File: src/rtl/uart_arb_pkg.sv
// Shared constants and helpers for the two-port UART transmit arbiter.
// Holds the byte width, port count, FSM state encodings and the
// round-robin selection rule used by the arbiter.
package uart_arb_pkg;

  localparam int BYTE_W    = 8;
  localparam int NUM_PORTS = 2;

  // FSM state encodings, kept as plain 3-bit constants so the
  // encoding stays fixed in waveforms and downstream tooling.
  typedef logic [2:0] state_t;

  localparam state_t ST_IDLE        = 3'd0;
  localparam state_t ST_LOAD        = 3'd1;
  localparam state_t ST_WAIT_ACTIVE = 3'd2;
  localparam state_t ST_WAIT_DONE   = 3'd3;
  localparam state_t ST_GAP         = 3'd4;

  // Round-robin pick between the two ports.
  // When both have data, the port that did not win last time goes next;
  // otherwise the only non-empty port wins. Only meaningful when at
  // least one bit of nonempty is set.
  function automatic logic pick_port(input logic [NUM_PORTS-1:0] nonempty,
                                     input logic                 last_grant);
    logic sel;
    if (&nonempty) begin
      sel = ~last_grant;
    end else if (nonempty[0]) begin
      sel = 1'b0;
    end else begin
      sel = 1'b1;
    end
    return sel;
  endfunction

endpackage

File: src/rtl/byte_fifo.sv
// Small synchronous byte FIFO with first-word-fall-through read.
// rd_data always shows the oldest stored byte; rd_en consumes it.
// Occupancy is tracked with one extra bit so full and empty are
// distinguishable while the pointers wrap modulo the depth.
module byte_fifo
  import uart_arb_pkg::*;
#(
  parameter int DEPTH_LOG2 = 2
) (
  input  logic              clk,
  input  logic              reset,
  input  logic              wr_en,
  input  logic [BYTE_W-1:0] wr_data,
  input  logic              rd_en,
  output logic [BYTE_W-1:0] rd_data,
  output logic              full,
  output logic              empty
);

  localparam int DEPTH = 2 ** DEPTH_LOG2;
  localparam logic [DEPTH_LOG2:0] FULL_COUNT = {1'b1, {DEPTH_LOG2{1'b0}}};

  logic [BYTE_W-1:0]     r_mem [DEPTH];
  logic [DEPTH_LOG2-1:0] r_wr_ptr;
  logic [DEPTH_LOG2-1:0] r_rd_ptr;
  logic [DEPTH_LOG2:0]   r_count;

  logic w_push;
  logic w_pop;

  // Status flags come straight from the registered occupancy.
  assign full    = (r_count == FULL_COUNT);
  assign empty   = (r_count == '0);
  assign w_push  = wr_en && !full;
  assign w_pop   = rd_en && !empty;
  assign rd_data = r_mem[r_rd_ptr];

  // Storage array write.
  // NOTE: the data array is deliberately left out of reset: it is only
  // read behind a non-empty count, and a reset here would turn the RAM
  // into a large bank of flops. Sequential state always uses <= so every
  // register samples the pre-edge values of its inputs.
  always_ff @(posedge clk) begin
    if (w_push) begin
      r_mem[r_wr_ptr] <= wr_data;
    end
  end

  // Pointers and occupancy; the pointers wrap naturally at their width.
  always_ff @(posedge clk or posedge reset) begin
    if (reset) begin
      r_wr_ptr <= '0;
      r_rd_ptr <= '0;
      r_count  <= '0;
    end else begin
      if (w_push) begin
        r_wr_ptr <= r_wr_ptr + 1'b1;
      end
      if (w_pop) begin
        r_rd_ptr <= r_rd_ptr + 1'b1;
      end
      case ({w_push, w_pop})
        2'b10:   r_count <= r_count + 1'b1;
        2'b01:   r_count <= r_count - 1'b1;
        default: r_count <= r_count;
      endcase
    end
  end

endmodule

File: src/rtl/uart_tx_arbiter.sv
// Shares one uart_tx serialiser between two byte producers.
// Port 0 is the CPU debug stream, port 1 the RX echo/monitor stream.
// Each port has its own FIFO; a round-robin FSM drains them one byte at
// a time, waits for the serialiser to finish, then enforces an idle gap
// before the next byte is loaded.
module uart_tx_arbiter
  import uart_arb_pkg::*;
#(
  parameter int DEPTH_LOG2 = 2,
  parameter int GAP_CYCLES = 16
) (
  input  logic              clk,
  input  logic              reset,
  input  logic [BYTE_W-1:0] req0_data,
  input  logic              req0_valid,
  output logic              req0_ready,
  input  logic [BYTE_W-1:0] req1_data,
  input  logic              req1_valid,
  output logic              req1_ready,
  output logic              tx_dv,
  output logic [BYTE_W-1:0] tx_byte,
  input  logic              tx_active,
  input  logic              tx_done,
  output logic [1:0]        ovf,
  output logic              busy
);

  // Gap counter reload: the GAP state lasts exactly GAP_CYCLES cycles.
  localparam logic [7:0] GAP_LOAD = 8'(GAP_CYCLES - 1);

  state_t            r_state;
  logic              r_last_grant;
  logic [7:0]        r_gap;
  logic [BYTE_W-1:0] r_tx_byte;
  logic              r_tx_dv;
  logic [1:0]        r_ovf;
  logic              r_live;

  logic [1:0]        w_full;
  logic [1:0]        w_empty;
  logic [1:0]        w_ready;
  logic [1:0]        w_wr_en;
  logic [1:0]        w_pop;
  logic [BYTE_W-1:0] w_rd_data0;
  logic [BYTE_W-1:0] w_rd_data1;
  logic              w_start;
  logic              w_sel;

  // Producer handshake. Ready is low during reset and for the first
  // cycle after it, then follows the registered FIFO occupancy, so a pop
  // from a full FIFO cannot reopen ready in the same cycle.
  assign w_ready    = ~w_full & {2{r_live}};
  assign w_wr_en[0] = req0_valid && w_ready[0];
  assign w_wr_en[1] = req1_valid && w_ready[1];
  assign req0_ready = w_ready[0];
  assign req1_ready = w_ready[1];

  // Launch a byte only from IDLE, only when the serialiser is quiet
  // (it has no reset and may still be mid-frame after ours), and only
  // when some FIFO has data.
  assign w_start  = (r_state == ST_IDLE) && !tx_active && (w_empty != 2'b11);
  assign w_sel    = pick_port(~w_empty, r_last_grant);
  assign w_pop[0] = w_start && !w_sel;
  assign w_pop[1] = w_start &&  w_sel;

  assign tx_dv   = r_tx_dv;
  assign tx_byte = r_tx_byte;
  assign ovf     = r_ovf;
  assign busy    = (r_state != ST_IDLE);

  byte_fifo #(
    .DEPTH_LOG2 (DEPTH_LOG2)
  ) u_fifo0 (
    .clk     (clk),
    .reset   (reset),
    .wr_en   (w_wr_en[0]),
    .wr_data (req0_data),
    .rd_en   (w_pop[0]),
    .rd_data (w_rd_data0),
    .full    (w_full[0]),
    .empty   (w_empty[0])
  );

  byte_fifo #(
    .DEPTH_LOG2 (DEPTH_LOG2)
  ) u_fifo1 (
    .clk     (clk),
    .reset   (reset),
    .wr_en   (w_wr_en[1]),
    .wr_data (req1_data),
    .rd_en   (w_pop[1]),
    .rd_data (w_rd_data1),
    .full    (w_full[1]),
    .empty   (w_empty[1])
  );

  // Hold ready low for one cycle after reset release.
  always_ff @(posedge clk or posedge reset) begin
    if (reset) begin
      r_live <= 1'b0;
    end else begin
      r_live <= 1'b1;
    end
  end

  // Sticky per-port overflow: a byte offered while the port is not ready.
  always_ff @(posedge clk or posedge reset) begin
    if (reset) begin
      r_ovf <= 2'b00;
    end else begin
      r_ovf <= r_ovf | {req1_valid & ~w_ready[1], req0_valid & ~w_ready[0]};
    end
  end

  // Arbitration FSM: pick and pop in IDLE, pulse tx_dv in LOAD, follow
  // the serialiser through its frame, then sit out the idle gap.
  always_ff @(posedge clk or posedge reset) begin
    if (reset) begin
      r_state      <= ST_IDLE;
      r_last_grant <= 1'b1;
      r_gap        <= 8'd0;
      r_tx_byte    <= '0;
      r_tx_dv      <= 1'b0;
    end else begin
      r_tx_dv <= 1'b0;
      case (r_state)
        ST_IDLE: begin
          if (w_start) begin
            r_tx_byte    <= w_sel ? w_rd_data1 : w_rd_data0;
            r_last_grant <= w_sel;
            r_tx_dv      <= 1'b1;
            r_state      <= ST_LOAD;
          end
        end
        ST_LOAD: begin
          r_state <= ST_WAIT_ACTIVE;
        end
        ST_WAIT_ACTIVE: begin
          // A done pulse here means the frame collapsed before active
          // was ever seen; it wins over active so it is never missed.
          if (tx_done) begin
            r_gap   <= GAP_LOAD;
            r_state <= ST_GAP;
          end else if (tx_active) begin
            r_state <= ST_WAIT_DONE;
          end
        end
        ST_WAIT_DONE: begin
          // No timeout: a lost done pulse parks here until reset.
          if (tx_done) begin
            r_gap   <= GAP_LOAD;
            r_state <= ST_GAP;
          end
        end
        ST_GAP: begin
          if (r_gap == 8'd0) begin
            r_state <= ST_IDLE;
          end else begin
            r_gap <= r_gap - 1'b1;
          end
        end
        default: begin
          r_state <= ST_IDLE;
        end
      endcase
    end
  end

endmodule

File: config.mk
export PLATFORM = ihp-sg13g2
export DESIGN_NAME = uart_tx_arbiter
export DESIGN_NICKNAME = d
export VERILOG_FILES = /design/src/rtl/uart_arb_pkg.sv /design/src/rtl/byte_fifo.sv /design/src/rtl/uart_tx_arbiter.sv
export SDC_FILE = /design/constraint.sdc
export NUM_CORES = 1
export LEC_CHECK = 0
export BUFFER_PORTS_ARGS = -buffer_cell sg13g2_buf_2
export CAP_MARGIN = 20
export CELL_PAD_IN_SITES_DETAIL_PLACEMENT = 0
export CELL_PAD_IN_SITES_GLOBAL_PLACEMENT = 1
export CORE_ASPECT_RATIO = 1.1
export CORE_MARGIN = 20
export CORE_UTILIZATION = 46
export CTS_CLUSTER_SIZE = 5
export DETAILED_ROUTE_END_ITERATION = 12
export PLACE_DENSITY = 0.73
export SLEW_MARGIN = 20
export SYNTH_ARGS = -nofsm -noshare
export SYNTH_HDL_FRONTEND = slang
export SYNTH_SLANG_ARGS = --single-unit
File: constraint.sdc
create_clock -name clk -period 1.4 [get_ports clk]
set_input_delay 0.14 -clock clk [delete_from_list [all_inputs] [get_ports clk]]
set_output_delay 0.14 -clock clk [all_outputs]
set_load 0.01 [all_outputs]
## After elaboration in Yosys (flattened, before gate mapping)

Memories as Yosys holds them, arrays and structs flattened.
Cells that the tools add are included.

| word-level totals | value |
|---|---|
| output and inout port bits | 14 |
| register bits | 38 |
| bits in writable memories | 64 |
| bits of input ports | 22 |
| logic and storage cells | 99 |
| memories | 2 |

| operators by class | value |
|---|---|
| bitwise logic cells | 9 |
| equality and inequality tests | 17 |
| add/subtract/negate cells | 9 |
| reduce and logical (&&, ||, !) cells | 29 |
| multiplexer cells | 20 |

Memories:

| name | depth | width | read ports | clocked after memory_dff | wr ports | line | RTL |
|---|---|---|---|---|---|---|---|
| u_fifo0.r_mem | 4 | 8 | 1 | 0 | 1 | byte_fifo.sv:23 | `logic [BYTE_W-1:0] r_mem [DEPTH];` |
| u_fifo1.r_mem | 4 | 8 | 1 | 0 | 1 | byte_fifo.sv:23 |  |

Operators with widths:

| operator | number |
|---|---|
| 2-to-1 mux 8 bit | 3 |
| case mux 8 bit (2 select lines) | 1 |
| 2-to-1 mux 3 bit | 5 |
| case mux 3 bit (5 select lines) | 1 |
| case mux 3 bit (2 select lines) | 2 |
| logical AND 1 bit | 10 |
| inequality test 2 bit, second input constant | 5 |
| == test 3 bit, second input constant | 3 |
| zero test 3 bit | 3 |
| adder 2 x 1 -> 2 bit, second input constant | 4 |
| zero test 8 bit | 1 |
| 2-to-1 mux 1 bit | 8 |
| subtractor 8 x 1 -> 8 bit, second input constant | 1 |
| adder 3 x 1 -> 3 bit, second input constant | 2 |
| == test 3 x 2 -> 1 bit, second input constant | 2 |
| zero test 1 bit | 6 |
| nonzero test 2 bit | 3 |
| subtractor 3 x 1 -> 3 bit, second input constant | 2 |
| == test 2 x 1 -> 1 bit, second input constant | 2 |
| == test 2 bit, second input constant | 2 |
| inverter 2 bit | 2 |
| AND reduction 2 bit | 2 |
| AND reduction 4 bit | 1 |
| == test 3 x 1 -> 1 bit, second input constant | 1 |
| other kinds (9) | 12 |

## Longest topological paths before layout

Gate-level depths: netlist of the first run.

| logic depth | value |
|---|---|
| depth after elaboration | 9 |
| depth in mapped cells | 6 |
| mapped depth without buffers | 5 |

## By module

From an unflattened synthesis of the first run, not the netlist that was laid out.

| second synthesis, totals | value |
|---|---|
| cell total of the unflattened synthesis | 366 |
| area, all modules | 8939.5 sq um |

By module, submodules not included:

| module | cells an instance | seq. area each (sq um) | times used | area an instance (sq um) |
|---|---|---|---|---|
| byte_fifo | 126 | 1910.6 | 2 | 3367.5 |
| uart_tx_arbiter | 114 | 1175.7 | 1 | 2204.5 |

## Least setup slack after synthesis of the first run

No wires, ideal clock.

| timing | value |
|---|---|
| kind | reg-to-reg |
| start | register r_state[2] |
| end | register u_fifo1.r_count[2] |
| library setup time | 0.124 ns |
| cell stages (with the launch flop) | 6 |
| required time | 1.276 ns |
| path slack | 0.349 ns |
| arrival time | 0.927 ns |
| cells stage by stage | dfrbpq_1 -> or4_1 -> a221oi_1 -> and2_1 -> a22oi_1 -> xnor2_1 |

| on the way | value |
|---|---|
| word-level cells in the longest chain between the ends | 7 |

RTL lines:

| item | line | RTL |
|---|---|---|
| start: declaration | uart_tx_arbiter.sv:31 | `state_t r_state;` |
| start signal: assignment | uart_tx_arbiter.sv:119 | `r_state <= ST_IDLE;` |
| start signal: assignment | uart_tx_arbiter.sv:132 | `r_state <= ST_LOAD;` |
| start signal: assignment | uart_tx_arbiter.sv:136 | `r_state <= ST_WAIT_ACTIVE;` |
| zero test 3 bit * | uart_tx_arbiter.sv:61 | `assign w_start = (r_state == ST_IDLE) && !tx_active && (w_empty != 2'b11);` |
| logical AND 1 bit * (2 in a row) | uart_tx_arbiter.sv:61 |  |
| logical AND 1 bit * | uart_tx_arbiter.sv:64 | `assign w_pop[1] = w_start && w_sel;` |
| logical AND 1 bit * | byte_fifo.sv:35 | `assign w_pop = rd_en && !empty;` |
| == test 2 x 1 -> 1 bit or == test 2 bit (tied branches) | byte_fifo.sv:62 | `case ({w_push, w_pop})` |
| case mux 3 bit (2 select lines) or nonzero test 2 bit (tied branches) | -- |  |
| end signal: assignment | byte_fifo.sv:63 | `2'b10: r_count <= r_count + 1'b1;` |
| end signal: assignment | byte_fifo.sv:64 | `2'b01: r_count <= r_count - 1'b1;` |
| end signal: assignment | byte_fifo.sv:65 | `default: r_count <= r_count;` |
| end: declaration | byte_fifo.sv:26 | `logic [DEPTH_LOG2:0] r_count;` |

Every way passes the cells marked *; elsewhere a longest branch is shown, timed or not.
A chain may end at the register's enable or synchronous reset.

## Worst setup path after layout of the first run

| timing | value |
|---|---|
| start | register u_fifo0.r_count[2] |
| end | register r_tx_byte[2] (netlist: tx_byte[2]) |

| on the way | value |
|---|---|
| word-level cells in the longest chain between the ends | 5 |

RTL lines:

| item | line | RTL |
|---|---|---|
| start: declaration | byte_fifo.sv:26 |  |
| start signal: assignment | byte_fifo.sv:63 |  |
| start signal: assignment | byte_fifo.sv:64 |  |
| start signal: assignment | byte_fifo.sv:65 |  |
| zero test 3 bit * | byte_fifo.sv:33 | `assign empty = (r_count == '0);` |
| inverter 2 bit | uart_tx_arbiter.sv:62 | `assign w_sel = pick_port(~w_empty, r_last_grant);` |
| 2-to-1 mux 1 bit or AND reduction 2 bit (tied branches) | uart_arb_pkg.sv:28, uart_arb_pkg.sv:26 |  |
| 2-to-1 mux 1 bit | uart_arb_pkg.sv:26 | `if (&nonempty) begin` |
| 2-to-1 mux 8 bit | uart_tx_arbiter.sv:129 | `r_tx_byte <= w_sel ? w_rd_data1 : w_rd_data0;` |
| end signal: assignment | uart_tx_arbiter.sv:129 |  |
| end: declaration | uart_tx_arbiter.sv:34 | `logic [BYTE_W-1:0] r_tx_byte;` |

Marks and branches as above.

==> summary.txt, run 1 <==
Clock tree
  – Gates resized, CTS repair: 0
  – Clock Latency Late Sink: 0.35 ns
  – CTS H-tree lvls: 4
  – Root Buffer: buf_4
  – Clk buf depth: 2
  – Total CTS buffers: 17
  – CTS tree: built
  – Sink Count: 102
  – Clock transition at path regs: 0.04 ns

Final layout
  – Antenna diode instance count: 0
  – Core Util, Final: 57.68%
  – Most frequent cells in the layout: 102 x dfrbpq_1, 65 x mux2_1, 65 x tiehi, 43 x buf_2, 35 x inv_1
  – Final #Nets: 519
  – Share of layout cells above drive strength 1: 15.05%
  – Area delta synth->final: 20.73%
  – Commonest non-fill, non-tap cell in the layout: dfrbpq_1
  – Design Area, Final: 10,060 sq um

STA
  – Max-fanout violation count: 1
  – Post-route setup TNS: 0 ns
  – Max Clk Rate: 775.7 MHz
  – Final setup violation count: 0
  – Max-slew headroom: 80.19%
  – RSZ-0062 raised after global routing: false
  – Slew @ Worst Pin: 0.4967 ns
  – Fin. max-slew vios: 0
  – Final Hold Fails: 0
  – Setup Skew: 0.009331 ns
  – Fin crit period: 1.289 ns
  – Final worst path period share: 92.08%
  – Fin worst setup slack: 0.1108 ns

Placement
  – # port buffers: 35
  – Post-DP HPWL: 9233 um
  – Gpl congestion: 0.4893
  – Post-Place Worst Slack: 0.05977 ns
  – DP Area: 9224 sq um

Worst hold path
  – HP Class: in2reg
  – Hold Crit Depth: 4

Power
  – Leakage: 525.9 nW
  – VDD IR-drop max: 29.36 mV
  – PwrDens: 1050 nW/um^2

Drt
  – Residual DRC count: 0
  – Starting DRT DRC Count: 96
  – Via count: 2,902
  – WL per Instance: 25.37 um
  – Via density: 5.747
  – TritonRoute pass-1 iters: 4
  – Post-DRT Antenna Nets: 0
  – WL final: 12,810 um

Critical path
  – Reg2Reg Depth: 6
  – Startpoint types: register
  – R2R setup slack: 0.11 ns
  – Kind of critical path: reg2reg
  – Crit. End Element: register
  – CP max FO: 8
  – Crit path arrival time: 1.50 ns
  – Req. time, crit path: 1.61 ns

Logic synthesis
  – Seq/Total Area, Yosys: 59.98%
  – Syn avg cell area: 24.22 sq um
  – Synth Instances: 344
  – Distinct cells, synth: 33
  – Cell Area, Synth: 8332 sq um
  – Register bit total from synthesis: 102
  – Yosys warns: 1

Global routing
  – Overall routing resource usage: 5.996%
  – GRT Residual Overflow: 0
  – Initial antenna violation count: 0
  – First-pass GRT wire length: 20,580 um
  – Largest net degree at the start of global routing: 17
  – Number of global-route vias before repair: 3,137

Die
  – Rows: 36
  – Core footprint: 17,440 sq um
  – Initial core utilization: 47.77%
  – Die Area: 30,490 sq um
  – Die Y: 181.2 um
  – # IOs: 36
  – # Taps: 0
  – Die width: 168.3 um

Flow run
  – Maximum Capacitance Violations: 0

Outcome
  – Violated checks: max-fanout violations
  – Status: finished, violations left
-- registers in the layout, summed over array words and instances (netlist names), 2 cells and up --
name,cells
u_fifo0.r_rd_ptr,2
u_fifo1.r_count,3
u_fifo0.r_count,3
u_fifo1.r_wr_ptr,2
tx_byte,8
ovf,2
r_state,3
u_fifo0.r_mem,32
u_fifo1.r_rd_ptr,2
u_fifo0.r_wr_ptr,2
u_fifo1.r_mem,32
r_gap,8
-- cells by family after synthesis --
logic type / count (synthesis) / share of synthesized area [%]
multiplexers: 81 / 21.47
XOR/XNOR: 16 / 2.788
AND/OR/NAND/NOR: 56 / 6.468
buffers and inverters: 38 / 3.005
other: 1 / 0.08711
flip-flops: 102 / 59.98
AO/OA/AOI/OAI: 50 / 6.200
-- cell type report --
type	instances	area, sq um
Fill cell	894	7381
Sequential cell	102	4997
Multi-Input combinational cell	203	3077
Timing Repair Buffer	83	930.8
Tie cell	65	471.7
Clock buffer	17	391.9
Inverter	25	136.1
Clock inverter	10	54.43
-- power by group --
group / switching [mW] / internal [mW]
combinational: 0.988 / 1.60
sequential: 0.602 / 5.76
clock: 0.734 / 0.886
total: 2.32 / 8.24
-- what timing repair did --
item                                    CTS  global route
hold buffers                             10             9
endpoints found under the setup margin    0            20
hold endpoints to repair                 19            29
setup buffers                             0             7
-- metrics by stage --
stage          instances  hold slack (ns)  total power [mW]
3_3_place_gp         452           0.2705             8.903
5_1_grt              505          0.01065             11.07
6_report             505          0.01535             10.57
2_1_floorplan        408           0.2503             8.197
4_1_cts              489        0.0005267             10.60
3_5_place_dp         452           0.2802             8.958
-- routing by layer --
layer / up-vias / routed length, um / track usage, %
Metal2: 1309 / 6990 / 14.95
Metal5: - / 0 / 0
Metal4: 0 / 61 / 0
Metal3: 17 / 5760 / 9.627
Metal1: 1576 / - / -
-- cells in the mapped netlist --
master    number  area, sq um
a21o_1         4        50.80
a21oi_1        5        45.36
a21oi_2        2        29.03
a221oi_1       2        29.03
a22oi_1       15        162.7
and2_1         7        63.50
and3_1         3        38.10
buf_1          8        58.06
buf_2          3        27.22
buf_4          2        29.03
dfrbpq_1     102         4997
inv_1         25        136.1
mux2_1        65         1179
mux4_1        16        609.6
nand2_1       11        79.83
nand2_2        1        10.89
nand2b_1       1        9.072
nand2b_2       1        14.52
nand3_1        3        27.22
nand3b_1       3        38.10
nor2_1         9        65.32
nor2_2         3        32.66
nor2b_1        1        9.072
nor3_1         3        27.22
nor3_2         2        32.66
nor4_1         1        10.89
o21ai_1       22        199.6
or2_1          3        27.22
or3_1          3        38.10
or4_1          1        14.52
tiehi          1        7.258
xnor2_1       14        203.2
xor2_1         2        29.03
-- path summary, 6_finish.rpt --
| kind | startpoint | end |
|---|---|---|
| setup / recovery | u_fifo0.r_count[2] | tx_byte[2] |
| hold / removal | tx_done | r_state[0] |
| setup reg to reg | u_fifo0.r_count[2] | tx_byte[2] |
| hold reg to reg | ovf[0] | ovf[0] |
| max in group asynchronous | reset | r_gap[6] |
| min in group asynchronous | reset | u_fifo1.r_count[2] |
-- critical path, cell delays in order (launching register included) --
cell	delay, ns
dfrbpq_1	0.23
or3_1	0.19
a221oi_1	0.34
buf_8	0.18
buf_1	0.09
a22oi_1	0.07
o21ai_1	0.05
Power figures use the tool's default switching activity.
==> run 2: changes to the inputs <==
--- a/config.mk
+++ b/config.mk
@@ -5,7 +5,6 @@
 export SDC_FILE = /design/constraint.sdc
 export NUM_CORES = 1
 export LEC_CHECK = 0
-export BUFFER_PORTS_ARGS = -buffer_cell sg13g2_buf_2
 export CAP_MARGIN = 20
 export CELL_PAD_IN_SITES_DETAIL_PLACEMENT = 0
 export CELL_PAD_IN_SITES_GLOBAL_PLACEMENT = 1
@@ -14,7 +13,8 @@
 export CORE_UTILIZATION = 46
 export CTS_CLUSTER_SIZE = 5
 export DETAILED_ROUTE_END_ITERATION = 12
-export PLACE_DENSITY = 0.73
+export DONT_BUFFER_PORTS = 1
+export PLACE_DENSITY = 0.7
 export SLEW_MARGIN = 20
 export SYNTH_ARGS = -nofsm -noshare
 export SYNTH_HDL_FRONTEND = slang
==> summary.txt, run 2 (synthesis gave the netlist of run 1 again) <==
Power
  – PwrDens: 1078 nW/um^2 (+2.6%)
  – Int Pwr: 8.169 mW (-0.90%)
  – Psw: 2.301 mW (-0.97%)
  – Flop pwr share: 61.2% (+1.0 points)
  – Sw frac: 21.97% (about the same)
  – Leakage: 548.7 nW (+4.3%)
  – Comb power frac: 23.6% (-0.9 points)
  – Clock share of power: 15.2% (about the same)
  – VDD IR-drop max: 13.93 mV (-53%)

Placement
  – # port buffers: 0 (-100%)
  – Gpl congestion: 0.5001 (+2.2%)
  – Post-DP HPWL: 9168 um (-0.70%)
  – Placed Instances: 417 (-7.7%)

Final layout
  – # fillers: 891 (-0.34%)
  – Share of layout cells above drive strength 1: 7.463% (-7.6 points)
  – Final #Nets: 483 (-6.9%)
  – Core Util, Final: 55.71% (-2.0 points)
  – Storage element area: 4997 sq um (unchanged)
  – Antenna diode instance count: 0 (unchanged)
  – Commonest non-fill, non-tap cell in the layout: dfrbpq_1
  – Finished Layout Cells: 469 (-7.1%)
  – Multi-input logic area: 3077 sq um (unchanged)
  – Most frequent cells in the layout: 102 x dfrbpq_1, 65 x mux2_1, 65 x tiehi, 35 x inv_1, 22 x o21ai_1
  – Top flop regs: u_fifo0.r_mem (32), u_fifo1.r_mem (32)
  – Area delta synth->final: 16.62%

Die
  – Die Area: 30,490 sq um (unchanged)
  – Die Y: 181.2 um (unchanged)
  – Core footprint: 17,440 sq um (unchanged)
  – Initial core utilization: 47.77% (unchanged)
  – Rows: 36 (unchanged)
  – # Taps: 0 (unchanged)
  – Die width: 168.3 um (unchanged)
  – # IOs: 36 (unchanged)

Critical path
  – R2R setup slack: 0.11 ns (about the same)
  – Kind of critical path: reg2reg
  – Crit path arrival time: 1.52 ns (+0.02 ns)
  – Req. time, crit path: 1.63 ns (+0.02 ns)
  – Slowest cell delay on critical path: 0.50 ns (+0.16 ns)
  – Buffers & Inverters on Critical Path: 0 (-2)
  – Crit. End Element: register
  – Cell Chain, Critical Path: nor2_2 > a21oi_2 > nand3_1 > mux2_1
  – Startpoint types: register
  – CP max stage cell: nand3_1
  – CP max FO: 8 (unchanged)
  – Crit path max-delay family: simple AND/OR/NAND/NOR gates

STA
  – Fin. max-slew vios: 0 (unchanged)
  – Max-fanout violation count: 1 (unchanged)
  – Max-slew headroom: 77.65% (-2.5 points)
  – Final Hold Fails: 0 (unchanged)
  – Setup Skew: 0.009001 ns (-0.0003292 ns)
  – Final worst path period share: 92.20% (+0.12 points)
  – Hold slack final: 0.05392 ns (+0.03858 ns)
  – RSZ-0062 raised after global routing: false
  – Final setup violation count: 0 (unchanged)
  – Fin crit period: 1.291 ns (+0.001709 ns)
  – Post-route setup TNS: 0 ns (unchanged)
  – Max Clk Rate: 774.7 MHz (-0.13%)
  – Slew @ Worst Pin: 0.5605 ns (+0.06379 ns)

Outcome
  – Violated checks: max-fanout violations
  – Status: finished, violations left

Drt
  – WL final: 12,700 um (-0.88%)
  – Via count: 2,730 (-5.9%)
  – TritonRoute pass-1 iters: 4 (unchanged)
  – Via density: 5.821 (+1.3%)
  – Residual DRC count: 0 (unchanged)
  – Post-DRT Antenna Nets: 0 (unchanged)
  – Starting DRT DRC Count: 114 (+19%)
  – WL per Instance: 27.08 um (+6.7%)

Clock tree
  – Clock Latency Late Sink: 0.35 ns (about the same)
  – Clock transition at path regs: 0.04 ns (about the same)
  – Sink Count: 102 (unchanged)
  – CTS tree: built
  – Total CTS buffers: 17 (unchanged)
  – CTS H-tree lvls: 4 (unchanged)
  – Clk buf depth: 2 (unchanged)
  – Root Buffer: buf_4

Global routing
  – GRT Residual Overflow: 0 (unchanged)
  – Overall routing resource usage: 5.967% (-0.029 points)
  – First-pass GRT wire length: 20,300 um (-1.3%)
  – Initial antenna violation count: 0 (unchanged)
  – Number of global-route vias before repair: 3,076 (-1.9%)
  – Largest net degree at the start of global routing: 17 (unchanged)

Flow run
  – Maximum Capacitance Violations: 0 (unchanged)

Worst hold path
  – HP Class: in2async
## run 2: through the flow
stage	power [mW]	cell area, sq um	setup slack [ns]
6_report	10.47	9716	0.1091
5_1_grt	10.97	9716	0.006143
4_1_cts	10.55	9669	0.05067
3_5_place_dp	8.863	8880	0.06604
3_3_place_gp	8.803	8880	0.1231
2_1_floorplan	8.197	8796	0.3493
## run 2: what timing repair did
item / 4_1_cts / 5_1_grt
setup buffers: 0 / 4
gates resized for setup: 0 / 1
hold buffers: 21 / 0
hold endpoints to repair: 69 / 0
endpoints found under the setup margin: 0 / 18
## run 2: metal layers
| metal | up-vias | part of all wire, % | GRT usage, % | routed length (um) |
|---|---|---|---|---|
| Metal1 | 1508 | - | - | - |
| Metal2 | 1210 | 54 | 14.43 | 6835 |
| Metal3 | 12 | 46 | 9.923 | 5804 |
| Metal4 | 0 | 0.46 | 0 | 59 |
| Metal5 | - | 0 | 0 | 0 |
## run 2: final cells by class
type | count | area share, %
Timing Repair Buffer | 47 | 6.050
Clock buffer | 17 | 4.034
Tie cell | 65 | 4.855
Multi-Input combinational cell | 203 | 31.67
Inverter | 25 | 1.401
Clock inverter | 10 | 0.5602
Sequential cell | 102 | 51.43
## run 2: final timing paths
check / cells after the start / to / start
setup / recovery: 4 / u_fifo1.r_mem[3][4] / u_fifo1.r_count[0]
hold / removal: 1 / tx_byte[4] / reset
setup reg to reg: 4 / u_fifo1.r_mem[3][4] / u_fifo1.r_count[0]
hold reg to reg: 1 / r_gap[7] / r_gap[7]
max in group asynchronous: 3 / u_fifo0.r_rd_ptr[1] / reset
min in group clk: 4 / u_fifo1.r_wr_ptr[1] / req1_valid
## run 2: power groups by stage
stage               clock network (mW)  registers [mW]  logic (mW)
floorplan                            0            6.19        2.00
global placement                     0            6.44        2.37
detailed placement                   0            6.47        2.39
CTS                               1.64            6.43        2.48
global route                      1.74            6.54        2.69
finish                            1.60            6.40        2.47
==> run 3: changes to the inputs <==
--- a/config.mk
+++ b/config.mk
@@ -6,15 +6,13 @@
 export NUM_CORES = 1
 export LEC_CHECK = 0
 export CAP_MARGIN = 20
-export CELL_PAD_IN_SITES_DETAIL_PLACEMENT = 0
-export CELL_PAD_IN_SITES_GLOBAL_PLACEMENT = 1
 export CORE_ASPECT_RATIO = 1.1
 export CORE_MARGIN = 20
 export CORE_UTILIZATION = 46
 export CTS_CLUSTER_SIZE = 5
 export DETAILED_ROUTE_END_ITERATION = 12
 export DONT_BUFFER_PORTS = 1
-export PLACE_DENSITY = 0.7
+export PLACE_DENSITY = 0.62
 export SLEW_MARGIN = 20
 export SYNTH_ARGS = -nofsm -noshare
 export SYNTH_HDL_FRONTEND = slang
==> summary.txt, run 3 (synthesis gave the netlist of run 1 again) <==
Global routing
  – Number of global-route vias before repair: 2,976 (-3.3%)
  – Initial antenna violation count: 0 (unchanged)
  – First-pass GRT wire length: 19,770 um (-2.6%)
  – Largest net degree at the start of global routing: 17 (unchanged)
  – GRT Residual Overflow: 0 (unchanged)
  – Overall routing resource usage: 5.770% (-0.20 points)

Critical path
  – Beginning of the worst register-to-register path: u_fifo1.r_count[0]
  – Crit. End Element: register
  – Crit path to: tx_byte[6]
  – Kind of critical path: reg2reg
  – CP max FO: 6 (-2)
  – RR Endpoint: tx_byte[6]
  – Crit path arrival time: 1.47 ns (-0.05 ns)
  – Slowest cell delay on critical path: 0.24 ns (-0.26 ns)
  – CP max stage cell: dfrbpq_1
  – R2R setup slack: 0.14 ns (+0.03 ns)
  – Critical path startpoint: u_fifo1.r_count[0]
  – Most used cell, CP: buf_1
  – Cell Chain, Critical Path: nor2_2 > buf_1 > a221oi_1 > buf_1 > buf_1 > a22oi_1 > o21ai_1
  – Startpoint types: register
  – Reg2Reg Depth: 7 (+3)
  – Req. time, crit path: 1.60 ns (-0.03 ns)

Final layout
  – Finished Layout Cells: 468 (-0.21%)
  – Commonest non-fill, non-tap cell in the layout: dfrbpq_1
  – Core Util, Final: 55.52% (-0.19 points)
  – Multi-input logic area: 3077 sq um (unchanged)
  – Area delta synth->final: 16.22%
  – Storage element area: 4999 sq um (about the same)
  – Antenna diode instance count: 0 (unchanged)
  – Most frequent cells in the layout: 101 x dfrbpq_1, 65 x mux2_1, 65 x tiehi, 35 x inv_1, 22 x o21ai_1
  – Design Area, Final: 9683 sq um (-0.34%)
  – Share of layout cells above drive strength 1: 7.479% (+0.016 points)
  – # fillers: 906 (+1.7%)
  – Top flop regs: u_fifo0.r_mem (32), u_fifo1.r_mem (32)
  – Final #Nets: 482 (-0.21%)

STA
  – Final worst path period share: 90.26% (-1.9 points)
  – Fin. max-slew vios: 0 (unchanged)
  – Post-route setup TNS: 0 ns (unchanged)
  – Max Clk Rate: 791.3 MHz (+2.2%)
  – Max-slew headroom: 79.35% (+1.7 points)
  – Fin crit period: 1.264 ns (-0.02718 ns)
  – Max-fanout violation count: 1 (unchanged)
  – Final setup violation count: 0 (unchanged)
  – Setup Skew: 0.003821 ns (-0.005180 ns)
  – Final Hold Fails: 0 (unchanged)
  – Slew @ Worst Pin: 0.5179 ns (-0.04261 ns)
  – RSZ-0062 raised after global routing: false

Placement
  – # port buffers: 0 (unchanged)
  – Post-DP HPWL: 9270 um (+1.1%)
  – Placed Instances: 415 (-0.48%)
  – DP Area: 8836 sq um (-0.49%)
  – Gpl congestion: 0.4978 (-0.46%)

Die
  – Rows: 36 (unchanged)
  – Die Area: 30,490 sq um (unchanged)
  – # Taps: 0 (unchanged)
  – Initial core utilization: 47.77% (unchanged)
  – Die Y: 181.2 um (unchanged)
  – Die width: 168.3 um (unchanged)
  – # IOs: 36 (unchanged)
  – Core footprint: 17,440 sq um (unchanged)

Clock tree
  – Clock Latency Late Sink: 0.34 ns (about the same)
  – CTS H-tree lvls: 4 (unchanged)
  – Clk buf depth: 2 (unchanged)
  – Clock transition at path regs: 0.04 ns (about the same)
  – CTS tree: built
  – Total CTS buffers: 17 (unchanged)
  – Root Buffer: buf_4
  – Sink Count: 102 (unchanged)

Power
  – Leakage: 544.3 nW (-0.80%)
  – Total power: 10.40 mW (-0.62%)
  – PwrDens: 1074 nW/um^2 (-0.29%)
  – VDD IR-drop max: 9.829 mV (-29%)

Drt
  – WL per Instance: 26.87 um (-0.76%)
  – TritonRoute pass-1 iters: 4 (unchanged)
  – WL final: 12,580 um (-0.98%)
  – Residual DRC count: 0 (unchanged)
  – Starting DRT DRC Count: 89 (-22%)
  – Via count: 2,769 (+1.4%)
  – Via density: 5.917 (+1.6%)
  – Post-DRT Antenna Nets: 0 (unchanged)

Flow run
  – Maximum Capacitance Violations: 0 (unchanged)

Worst hold path
  – HP Class: in2async

Outcome
  – Violated checks: max-fanout violations
  – Status: finished, violations left
==> run 3: cell count changes in the layout (fill, tap and decap cells not counted), sizes merged <==
| cell | delta |
|---|---|
| dlygate4sd2 | +1 |
| buf | -1 |
| dlygate4sd3 | -1 |
==> run 3: critical path, delay by kind of cell, from the launching register on <==
| kind | cells | cell delay, ns |
|---|---|---|
| DFF | 1 | 0.24 |
| AOI/OAI and AO/OA | 3 | 0.37 |
| buffers and inverters | 3 | 0.45 |
| and+or+nand+nor | 1 | 0.07 |
==> run 3: area by class of cell <==
type,count,area share [%]
clock buffers,17,4.047
clock inverters,10,0.5621
inverters,25,1.405
multi-input cells,203,31.78
flip-flops and latches,102,51.62
tie cells,65,4.872
repair buffers,46,5.715
==> run 3: through the flow <==
step | setup slack (ns) | hold slack, ns
2_1_floorplan | 0.3493 | 0.2503
4_1_cts | 0.02847 | 0.04518
6_report | 0.1363 | 0.05685
5_1_grt | 0.02247 | 0.04142
3_3_place_gp | 0.08164 | 0.2568
3_5_place_dp | 0.03784 | 0.2630
==> run 3: metal layers <==
layer,vias up,track usage (%),routed length [um]
Metal1,1500,-,-
Metal2,1257,14.30,6790
Metal3,10,9.332,5728
Metal4,2,0,49
Metal5,-,0,7
==> run 3: timing repair <==
| item | in CTS | in global routing |
|---|---|---|
| endpoints found under the hold margin | 69 | 0 |
| setup buffers | 0 | 5 |
| endpoints found under the setup margin | 0 | 21 |
| hold buffers | 21 | 0 |
| resized for setup | 0 | 2 |
==> run 3: report_power, final <==
group,total [mW],switching [mW],internal (mW)
clock network,1.59,0.707,0.884
logic,2.42,0.934,1.49
registers,6.39,0.631,5.76
==> run 3: how the worst min path moves through the flow <==
| stage | startpoint | slack [ns] | depth (start not counted) | endpoint |
|---|---|---|---|---|
| floorplan | req0_valid | 0.25 | 2 | ovf[0] |
| global placement | req0_valid | 0.26 | 2 | ovf[0] |
| detailed placement | req0_valid | 0.26 | 2 | ovf[0] |
| CTS | reset | 0.05 | 1 | r_gap[6] |
| global route | reset | 0.04 | 1 | r_gap[2] |
| finish | reset | 0.06 | 1 | r_gap[2] |
